`src/rtl/mips_pkg.sv`:
```
// Shared MIPS front-end definitions: opcodes, instruction classes, IF FSM states and the IF/ID payload.
package mips_pkg;

  localparam int unsigned XLEN = 32;
  localparam int unsigned OPW  = 6;
  localparam int unsigned JFW  = 26;

  localparam logic [OPW-1:0] OP_R     = 6'b000000;
  localparam logic [OPW-1:0] OP_J     = 6'b000010;
  localparam logic [OPW-1:0] OP_JAL   = 6'b000011;
  localparam logic [OPW-1:0] OP_BEQ   = 6'b000100;
  localparam logic [OPW-1:0] OP_BNE   = 6'b000101;
  localparam logic [OPW-1:0] OP_ADDI  = 6'b001000;
  localparam logic [OPW-1:0] OP_ADDIU = 6'b001001;
  localparam logic [OPW-1:0] OP_SLTI  = 6'b001010;
  localparam logic [OPW-1:0] OP_ANDI  = 6'b001100;
  localparam logic [OPW-1:0] OP_ORI   = 6'b001101;
  localparam logic [OPW-1:0] OP_LUI   = 6'b001111;
  localparam logic [OPW-1:0] OP_LW    = 6'b100011;
  localparam logic [OPW-1:0] OP_SW    = 6'b101011;
  localparam logic [OPW-1:0] OP_HALT  = 6'b111111;

  localparam logic [XLEN-1:0] NOP_INSTR = 32'h0000_0000;

  typedef enum logic [1:0] {ITYPE_R, ITYPE_J, ITYPE_HALT, ITYPE_I} instr_type_e;
  typedef enum logic [1:0] {FETCH, STALLED, HALTED} if_state_e;
  typedef enum logic [1:0] {PC_HOLD, PC_INC, PC_BRANCH, PC_JUMP} pc_sel_e;

  typedef struct packed {
    logic [XLEN-1:0] instr;
    logic [XLEN-1:0] pc_plus4;
    logic            valid;
  } ifid_t;

  // Unknown opcodes are treated as I-type so only HALT can stop fetch.
  function automatic instr_type_e decode_type(input logic [OPW-1:0] op);
    instr_type_e t;
    case (op)
      OP_R:                       t = ITYPE_R;
      OP_J, OP_JAL:               t = ITYPE_J;
      OP_HALT:                    t = ITYPE_HALT;
      OP_BEQ, OP_BNE, OP_ADDI, OP_ADDIU, OP_SLTI,
      OP_ANDI, OP_ORI, OP_LUI, OP_LW, OP_SW: t = ITYPE_I;
      default:                    t = ITYPE_I;
    endcase
    return t;
  endfunction

endpackage

```
`src/rtl/if_pc_unit.sv`:
```
// Program counter register with next-PC mux and +4 adder; PC is kept as a word address so bits [1:0] are always 0.
module if_pc_unit
  import mips_pkg::*;
#(
  parameter logic [31:0] RESET_PC = 32'h0000_0000
) (
  input  logic           clk,
  input  logic           rst_n,
  input  pc_sel_e        pc_sel,
  input  logic [29:0]    branch_word,
  input  logic [3:0]     pc_region,
  input  logic [JFW-1:0] jump_addr,
  output logic [31:0]    pc,
  output logic [31:0]    pc_inc
);

  logic [29:0] pc_word_q;
  logic [29:0] pc_word_d;

  assign pc     = {pc_word_q, 2'b00};
  assign pc_inc = {pc_word_q + 30'd1, 2'b00};

  always_comb begin
    pc_word_d = pc_word_q;
    case (pc_sel)
      PC_INC:    pc_word_d = pc_word_q + 30'd1;
      PC_BRANCH: pc_word_d = branch_word;
      PC_JUMP:   pc_word_d = {pc_region, jump_addr};
      default:   pc_word_d = pc_word_q;
    endcase
  end

  always_ff @(posedge clk or negedge rst_n) begin
    if (!rst_n) pc_word_q <= RESET_PC[31:2];
    else        pc_word_q <= pc_word_d;
  end

endmodule

```
`src/rtl/if_stage.sv`:
```
// MIPS instruction-fetch stage: FETCH/STALLED/HALTED control and IF/ID register.
// Optional fetch/stall performance counters are enabled by defining IF_PERF_CNT_EN.
module if_stage
  import mips_pkg::*;
#(
  parameter logic [31:0] RESET_PC = 32'h0000_0000,
  parameter int unsigned IMEM_AW  = 32
) (
  input  logic               clk,
  input  logic               rst_n,
  input  logic               stall,
  input  logic               branch_taken,
  input  logic [31:0]        branch_target,
  input  logic               jump,
  input  logic [25:0]        jump_addr,
  output logic [IMEM_AW-1:0] imem_addr,
  input  logic [31:0]        imem_rdata,
  output logic [31:0]        instruction,
  output logic [31:0]        pc_plus4,
  output logic               if_valid,
  output logic               halted
`ifdef IF_PERF_CNT_EN
  ,
  output logic [31:0]        fetch_count,
  output logic [31:0]        stall_count
`endif
);

  if_state_e state_q, state_d;
  pc_sel_e   pc_sel;
  ifid_t     ifid_q, ifid_d;
  logic      halted_d;
  logic      fetch_en;
  logic [31:0] pc;
  logic [31:0] pc_inc;
  logic [1:0]  unused_target_lsbs;

  assign unused_target_lsbs = branch_target[1:0];

  if_pc_unit #(.RESET_PC(RESET_PC)) u_pc (
    .clk         (clk),
    .rst_n       (rst_n),
    .pc_sel      (pc_sel),
    .branch_word (branch_target[31:2]),
    .pc_region   (ifid_q.pc_plus4[31:28]),
    .jump_addr   (jump_addr),
    .pc          (pc),
    .pc_inc      (pc_inc)
  );

  assign imem_addr   = IMEM_AW'(pc);
  assign instruction = ifid_q.instr;
  assign pc_plus4    = ifid_q.pc_plus4;
  assign if_valid    = ifid_q.valid;

  // Next state: redirect > stall > fetch (with HALT detection); HALTED ignores all inputs.
  always_comb begin
    state_d  = state_q;
    pc_sel   = PC_HOLD;
    ifid_d   = ifid_q;
    halted_d = halted;
    fetch_en = 1'b0;
    case (state_q)
      HALTED: begin
        ifid_d.instr = NOP_INSTR;
        ifid_d.valid = 1'b0;
        halted_d     = 1'b1;
      end
      default: begin
        if (branch_taken || jump) begin
          pc_sel       = branch_taken ? PC_BRANCH : PC_JUMP;
          ifid_d.instr = NOP_INSTR;
          ifid_d.valid = 1'b0;
          state_d      = FETCH;
        end else if (stall) begin
          state_d = STALLED;
        end else begin
          pc_sel          = PC_INC;
          fetch_en        = 1'b1;
          ifid_d.instr    = imem_rdata;
          ifid_d.pc_plus4 = pc_inc;
          ifid_d.valid    = 1'b1;
          if (decode_type(imem_rdata[31:26]) == ITYPE_HALT) begin
            state_d  = HALTED;
            halted_d = 1'b1;
          end else begin
            state_d = FETCH;
          end
        end
      end
    endcase
  end

  always_ff @(posedge clk or negedge rst_n) begin
    if (!rst_n) begin
      state_q <= FETCH;
      ifid_q  <= '{instr: NOP_INSTR, pc_plus4: RESET_PC, valid: 1'b0};
      halted  <= 1'b0;
    end else begin
      state_q <= state_d;
      ifid_q  <= ifid_d;
      halted  <= halted_d;
    end
  end

`ifdef IF_PERF_CNT_EN
  // Counters stop by construction in HALTED: no fetches and no STALLED cycles occur there.
  always_ff @(posedge clk or negedge rst_n) begin
    if (!rst_n) begin
      fetch_count <= 32'd0;
      stall_count <= 32'd0;
    end else begin
      if (fetch_en)            fetch_count <= fetch_count + 32'd1;
      if (state_q == STALLED)  stall_count <= stall_count + 32'd1;
    end
  end
`else
  logic unused_fetch_en;
  assign unused_fetch_en = fetch_en;
`endif

endmodule

```
`config.mk`:
```
export PLATFORM = asap7
export DESIGN_NAME = if_stage
export DESIGN_NICKNAME = d
export VERILOG_FILES = /design/src/rtl/mips_pkg.sv /design/src/rtl/if_pc_unit.sv /design/src/rtl/if_stage.sv
export SDC_FILE = /design/constraint.sdc
export NUM_CORES = 1
export LEC_CHECK = 0
export ABC_AREA = 1
export CORE_ASPECT_RATIO = 1.25
export CORE_UTILIZATION = 55
export CORNER = WC
export DETAILED_ROUTE_END_ITERATION = 16
export DONT_BUFFER_PORTS = 1
export PLACE_DENSITY = 0.8
export SLEW_MARGIN = 10
export SYNTH_ARGS = -nofsm -noshare
export SYNTH_HDL_FRONTEND = slang
export SYNTH_SLANG_ARGS = --single-unit
```
`constraint.sdc`:
```
# times in ps, capacitances in fF
create_clock -name clk -period 717 [get_ports clk]
set_clock_uncertainty 10 [all_clocks]
set_input_delay 143.4 -clock clk [delete_from_list [all_inputs] [get_ports clk]]
set_output_delay 143.4 -clock clk [all_outputs]
set_load 1 [all_outputs]
```
==> results.md, run 1 <==
- Total track usage: 10.81%
- Arrival @ worst endpoint: around 550 ps
- Clock Sinks: 96
- Synth top area cells: DFFASRHQNx1, NOR2x1, AO21x1
- Status: finished, final reports clean
- Period utilization: 69.26%
- CP Cell Sequence: NAND2x2 -> INVx2 -> NOR2x1 -> BUFx3 -> NOR3x1 -> OAI21x1
- Vias post-DR: roughly 6000
- Root Buffer: BUFx4
- TritonCTS clock tree: built
- Sequential Area: 36.39 um^2
- Critical Path Source: state_q[0]
- Die width: approximately 13 um
- Number of CTS-inserted buffers: 9
- Period minus WS final: 496.6 ps
- Die ar.: around 220 um^2
- Largest stage delay, worst path: about 120 ps
- Largest net degree at the start of global routing: 84
- Gr ovfl total: 0
- Fmax: 2014 MHz
- Hold Startpoint: stall
- Die Ht: 16.16 um
- Max FO, Critical Path: 45
- Final Hold Fails: 0
- Fin util: 58.39%
- Slew @ Worst Pin: 260.4 ps
- IO buf count: 0
- Initial core utilization: 55.68%
- Ant. Diodes: 0
- Leakage: ~720 nW
- Clk slew on worst S/H paths: around 47 ps
- Final nets: 794
- Placed cell area: ~90 um^2
- Fin area: ~90 um^2
- CP startpoint kind: flop
- GPL Wtd Cong: between 0.5 and 0.6
- Worst path buffer plus inverter count: 2
- Finish-stage setup viols: 0
- Area of the multi-input gates: 41.23 um^2
- Core area: 158.5 um^2
- FILL cells: 804
- Yosys reg bits: 96
- Share of layout cells above drive strength 1: 11.79%
- H-Tree Depth: 3
- Syn. warnings: 1
- Setup Crit Path Kind: flop to flop
- Max cap viols: 0
- Worst-skew pair later-pin latency: 99 ps
- Critical Path RT: 773 ps
- Final WL: 1.914 mm
- Initial DRC Count: 129
- Cell taking the most area after synthesis: DFFASRHQNx1
- Critical path endpoint category: flop
- CP top delay family: simple AND/OR/NAND/NOR gates
- Post-synthesis cell area: 88.22 um^2
- Antenna Nets Post-Route: 0
- Slowest-stage cell, CP: BUFx3
- Post-DP HPWL: roughly 1.5 mm
- Syn-to-layout area delta: 4.875%
- I/O Pins: 193
- Max-slew violations: 0
- First-pass GRT wire length: 2.953 mm
- R2R Path Start: state_q[0]
- Vias per inst: 7.248
- Core Rows: 52
- DRC viols: 0
- Worst hold path class: input port to flop
- RSZ-0062 raised after global routing: false
- Synth top area share: 41.25%
- Slew Limit Headroom: 18.64%
- Seq/Total Area, Yosys: 41.25%
- Synth Area per Inst: between 0.1 and 0.15 um^2
- Synth unique cells: 34
- VDD IR-drop max: around 0.0019 V
- Setup tns final: 0 ps
- First-pass DRT Iterations: 3
- CTS max path bufs: 2
- Vias in the first global route: approximately 5700
- Synth Instances: 659
- P per Cell Area: 3008 mW/mm^2
- Routed WL per cell: 2.369 um
==> worst paths after layout <==
check                                          end  slack, ps  cells past startpoint
worst min-delay path                    state_q[0]         28                      1
worst max-delay path            u_pc.pc_word_q[27]        220                      6
min in group asynchronous               state_q[0]         39                      1
worst min register to register              halted         72                      1
worst max register to register  u_pc.pc_word_q[27]        220                      6
max in group asynchronous           instruction[5]        588                      1
==> cell usage after synthesis <==
cell type,number
INVx2,5
TIELOx1,1
NAND2x1,59
BUFx4f,1
BUFx3,8
XOR2x2,11
AO31x2,1
AOI21x1,17
OA21x2,2
NOR3x1,9
INVx3,1
OAI21x1,24
AO21x2,2
BUFx2,66
AOI22x1,28
NOR2x1,64
OR2x2,3
AND4x1,2
AO22x1,1
DFFASRHQNx1,96
INVx1,100
NAND3x1,3
AOI221x1,2
AND3x1,6
TIEHIx1,1
AO32x1,32
OAI22x1,16
NOR2x2,6
AO21x1,61
AND2x2,17
NAND2x2,8
AND2x4,2
XOR2x1,3
BUFx6f,1
==> final cells by class <==
cell class                      count  share of cell area (%)
Multi-Input combinational cell    379                   44.56
Sequential cell                    96                   39.33
Clock inverter                      7                   1.261
Timing Repair Buffer                7                  0.6933
Inverter                          106                   5.153
Tap cell                          104                   3.278
Clock buffer                        9                  0.9928
Tie cell                          100                   4.727
==> repair_timing <==
action / in CTS / in global routing
hold buffers: 2 / 0
endpoints found under the hold margin: 83 / 0
setup buffers: 0 / 0
==> kinds of logic after synthesis <==
group | Yosys count | share of synthesized area (%)
AOI/OAI and AO/OA | 186 | 24.31
xor gates and xnor gates | 14 | 2.595
buffers and inverters | 182 | 11.92
DFF | 96 | 41.25
other | 2 | 0.09916
and+or+nand+nor | 179 | 19.83
==> worst register-to-register path, stage by stage, from the launching register on <==
cell and delay (ps):
DFFASRHQNx1 108, NAND2x2 44, INVx2 30, NOR2x1 43, BUFx3 120, NOR3x1 82, OAI21x1 28
==> placed cells by master, fill, tap and decap left out, types with 4 or more instances in the layout <==
cell and count:
INVx1 98, TIELOx1 4, OAI21x1 24, AOI22x1 28, TIEHIx1 96, XOR2x2 11
NOR3x1 9, AOI21x1 17, DFFASRHQNx1 96, OAI22x1 16, BUFx2 4, AO32x1 32
NOR2x2 6, AND2x2 17, AO21x1 61, BUFx4 9, INVx2 7, NOR2x1 64
NAND2x2 8, AND3x1 6, NAND2x1 59
==> registers in the layout, indices dropped and copies added (netlist names) <==
name,cells
u_pc.pc_word_q,30
pc_plus4,30
halted,1
state_q,2
if_valid,1
instruction,32
==> per-layer routing <==
metal	routed length (um)	vias up	global-route usage [%]
M1	-	2093	-
M2	615	3166	22.80
M3	935	486	22.13
M4	249	111	4.065
M5	113	0	4.147
M6	0	0	0
M7	0	-	0
==> where the power goes <==
part,total (mW),switching [mW],internal (mW)
clock,0.0703,0.0469,0.0234
combinational,0.0805,0.0489,0.0311
sequential,0.128,0.0142,0.113
total,0.278,0.110,0.168
==> metrics by stage <==
| stage | instances | power, mW | setup slack, ps | hold slack [ps] |
|---|---|---|---|---|
| 3_5_place_dp | 790 | 0.2084 | 181.5 | 71.93 |
| 5_1_grt | 808 | 0.2890 | 207.6 | 19.15 |
| 2_1_floorplan | 757 | 0.2018 | 288.5 | 68.08 |
| 4_1_cts | 808 | 0.2796 | 225.2 | 25.23 |
| 3_3_place_gp | 790 | 0.2071 | 190.0 | 72.27 |
| 6_report | 808 | 0.2783 | 220.4 | 27.77 |
No activity file was read; power rests on OpenSTA's default activity.
==> run 2, diff against run 1 <==
--- a/config.mk
+++ b/config.mk
@@ -5,7 +5,7 @@
 export SDC_FILE = /design/constraint.sdc
 export NUM_CORES = 1
 export LEC_CHECK = 0
-export ABC_AREA = 1
+export ABC_AREA = 0
 export CORE_ASPECT_RATIO = 1.25
 export CORE_UTILIZATION = 55
 export CORNER = WC
==> constraint.sdc (replaced) <==
# times in ps, capacitances in fF
create_clock -name clk -period 470 [get_ports clk]
set_clock_uncertainty 10 [all_clocks]
set_input_delay 94 -clock clk [delete_from_list [all_inputs] [get_ports clk]]
set_output_delay 94 -clock clk [all_outputs]
set_load 1 [all_outputs]
==> run 2 against run 1 <==
  * Die area down 7.3%
  * Routed wire length is 0.31% lower
  * Non-clock buffer count up 84
  * Synthesized cell count is 9.3% lower
  * Critical path depth is 1 lower
  * Final cell count increased by 0.50%
  * Via count rose by 7.3%
  * Total power is 50% higher
  * Worst hold slack worse by 18 ps
  * Fmax increased by 5.7%
  * Critical endpoint is now pc_plus4[30]
==> results.md, run 2 <==
- Status: finished, final reports clean
- Post-DP HPWL: 1.420 mm (-2.9%)
- Reg2Reg Setup Slack: 0.4 ps (-220 ps)
- Share of layout cells above drive strength 1: 26.61% (+15 points)
- Synth unique cells: 31 (-8.8%)
- Fmax: 2130 MHz (+5.7%)
- Worst hold path class: input port to asynchronous set/reset pin
- Syn-to-layout area delta: 11.32%
- Vias in the first global route: 5721 (+0.99%)
- Total track usage: 11.35% (+0.54 points)
- Final Instance Count excl. Fillers: 812 (+0.50%)
- Leakage: 754.3 nW (+5.1%)
- Synth top area share: 45.07% (+3.8 points)
- Core area: 142.9 um^2 (-9.8%)
- Max cap viols: 0 (unchanged)
- First-pass DRT Iterations: 5 (+2)
- Number of CTS-inserted buffers: 9 (unchanged)
- IO buf count: 0 (unchanged)
- Routed WL per cell: 2.350 um (-0.80%)
- Cell taking the most area after synthesis: DFFASRHQNx1
- Synth Instances: 598 (-9.3%)
- Vias per inst: 7.736 (+6.7%)
- GPL Wtd Cong: 0.6116 (+6.9%)
- Final Hold Fails: 0 (unchanged)
- Max FO, Critical Path: 4 (-91%)
- I/O Pins: 193 (unchanged)
- Slew Limit Headroom: 37.42% (+19 points)
- Ant. Diodes: 0 (unchanged)
- Max reg flops: 32 (unchanged)
- DRC viols: 0 (unchanged)
- Largest net degree at the start of global routing: 97 (+15%)
- Most frequent cells in the layout: INVx1, DFFASRHQNx1, TIEHIx1
- Synth top area cells: DFFASRHQNx1, BUFx2, AO32x1
- TritonCTS clock tree: built
- Critical path endpoint category: flop
- Die width: 12.84 um (-3.7%)
- Critical Path RT: 548 ps (-225 ps)
- Placed insts: 760 (-3.8%)
- Worst-skew pair later-pin latency: 94 ps (-5 ps)
- Async set or reset register ratio after synthesis: 100.0% (unchanged)
- Die Ht: 15.55 um (-3.8%)
- CTS max path bufs: 2 (unchanged)
- Count leader, synth: INVx1
- Antenna Nets Post-Route: 0 (unchanged)
- VDD IR-drop max: 0.002258 V (+22%)
- Clock Sinks: 96 (unchanged)
- Slew @ Worst Pin: 200.3 ps (-60.11 ps)
- Vias post-DR: 6282 (+7.3%)
- Initial DRC Count: 165 (+28%)
- First-pass GRT wire length: 2.899 mm (-1.8%)
- FILL cells: 762 (-5.2%)
- Core Rows: 49 (-5.8%)
- RSZ-0062 raised after global routing: true
- Final nets: 804 (+1.3%)
- Setup Crit Path Kind: flop to flop
- CP startpoint kind: flop
- Slowest-stage cell, CP: DFFASRHQNx1
- Post-synthesis cell area: 80.74 um^2 (-8.5%)
- Max-slew violations: 0 (unchanged)
- Most frequent CP cell: OR4x1
- Most common cell after layout, fill and taps aside: INVx1
- Arrival @ worst endpoint: 548 ps (-5 ps)
- Period minus WS final: 469.6 ps (-26.99 ps)
- P per Cell Area: 4654 mW/mm^2 (+55%)
- Largest stage delay, worst path: 105 ps (-15 ps)
- Gr ovfl total: 0 (unchanged)
- Yosys reg bits: 96 (unchanged)
- Seq/Total Area, Yosys: 45.07% (+3.8 points)
- Predominant post-synthesis flop cell: DFFASRHQNx1
- Period utilization: 99.91% (+31 points)
- Finish-stage setup viols: 0 (unchanged)
- List of most frequent post-synthesis cells: INVx1, DFFASRHQNx1, BUFx2, AO32x1, AO21x1
- Root Buffer: BUFx4
- Syn. warnings: 1 (unchanged)
- Final hold slack: 9.910 ps (-17.86 ps)
- Final WL: 1.908 mm (-0.31%)
- Initial core utilization: 56.51% (+0.83 points)
- CP Cell Sequence: OR4x1 -> OR4x1 -> OR4x1 -> OR4x1 -> OA211x2
- Die ar.: 199.6 um^2 (-7.3%)
- H-Tree Depth: 3 (unchanged)
- Clk slew on worst S/H paths: 42 ps (-5 ps)
- Synth Area per Inst: 0.1350 um^2 (+0.86%)
## run 2: changes by cell type in the layout (fill, tap and decap cells not counted), moves of 17 or more
cell,before,now
OAI21x1,24,7
NOR2x1,64,11
AOI22x1,28,3
OR4x1,0,18
NAND2x1,59,11
OA211x2,0,17
BUFx2,4,81
OR3x1,0,24
## run 2: power by group
part           internal [mW]  total [mW]  switching, mW
clock                 0.0522       0.112         0.0597
combinational         0.0534       0.121         0.0668
sequential             0.174       0.186         0.0113
## run 2: path summary, 6_finish.rpt
kind	from	to	cells after the start
worst max-delay path	u_pc.pc_word_q[21]	pc_plus4[30]	5
worst max register to register	u_pc.pc_word_q[21]	pc_plus4[30]	5
min in group clk	imem_rdata[30]	state_q[1]	2
max in group asynchronous	rst_n	u_pc.pc_word_q[7]	1
worst min register to register	instruction[2]	instruction[2]	2
worst min-delay path	rst_n	instruction[20]	1
## run 2: kinds of logic after synthesis
| family | synth area share, % |
|---|---|
| buffers and inverters | 14.12 |
| AOI/OAI and AO/OA | 23.13 |
| and+or+nand+nor | 15.98 |
| DFF | 45.07 |
| xor gates and xnor gates | 1.589 |
| other | 0.1083 |
## run 2: metal layers
layer / routed length (um) / track usage [%] / up-vias
M4: 333 / 5.774 / 128
M6: 0 / 0 / 0
M1: - / - / 2147
M7: 0 / 0 / -
M3: 925 / 22.69 / 690
M2: 536 / 22.87 / 3317
M5: 112 / 4.542 / 0
## run 2: layout make-up
class,count,area (um^2),share of cell area (%)
multi-input cells,309,32.91,36.61
inverters,102,4.461,4.964
clock inverters,1,0.08748,0.09732
well taps,98,2.858,3.179
repair buffers,91,7.086,7.883
tie cells,100,4.374,4.866
clock buffers,15,1.720,1.914
flip-flops and latches,96,36.39,40.49
## run 2: critical path: cells and delay by family, from the launching register on
kind / cells / cell delay, ps
AO/OA/AOI/OAI: 1 / 61
flip-flops: 1 / 105
AND/OR/NAND/NOR: 4 / 287
## run 2: what timing repair did
| item | 4_1_cts | 5_1_grt |
|---|---|---|
| setup buffers | 0 | 3 |
| pin swaps | 1 | 4 |
| hold buffers | 33 | 0 |
| setup endpoints to repair | 1 | 10 |
| hold endpoints to repair | 128 | 0 |
## run 2: stage by stage
step                      TNS [ps]  worst slack [ps]  total power, mW  util, %  instance area, um^2
after global placement           0             11.06           0.2994    59.65                85.23
final                            0            0.4121           0.4184    62.91                89.89
after global routing        -1.696            -1.696           0.4318    62.91                89.89
after detailed placement         0             1.925           0.3017    59.65                85.23
after CTS                        0             3.505           0.4176    62.68                89.56
after floorplan             -261.6            -54.91           0.2924        -                85.07
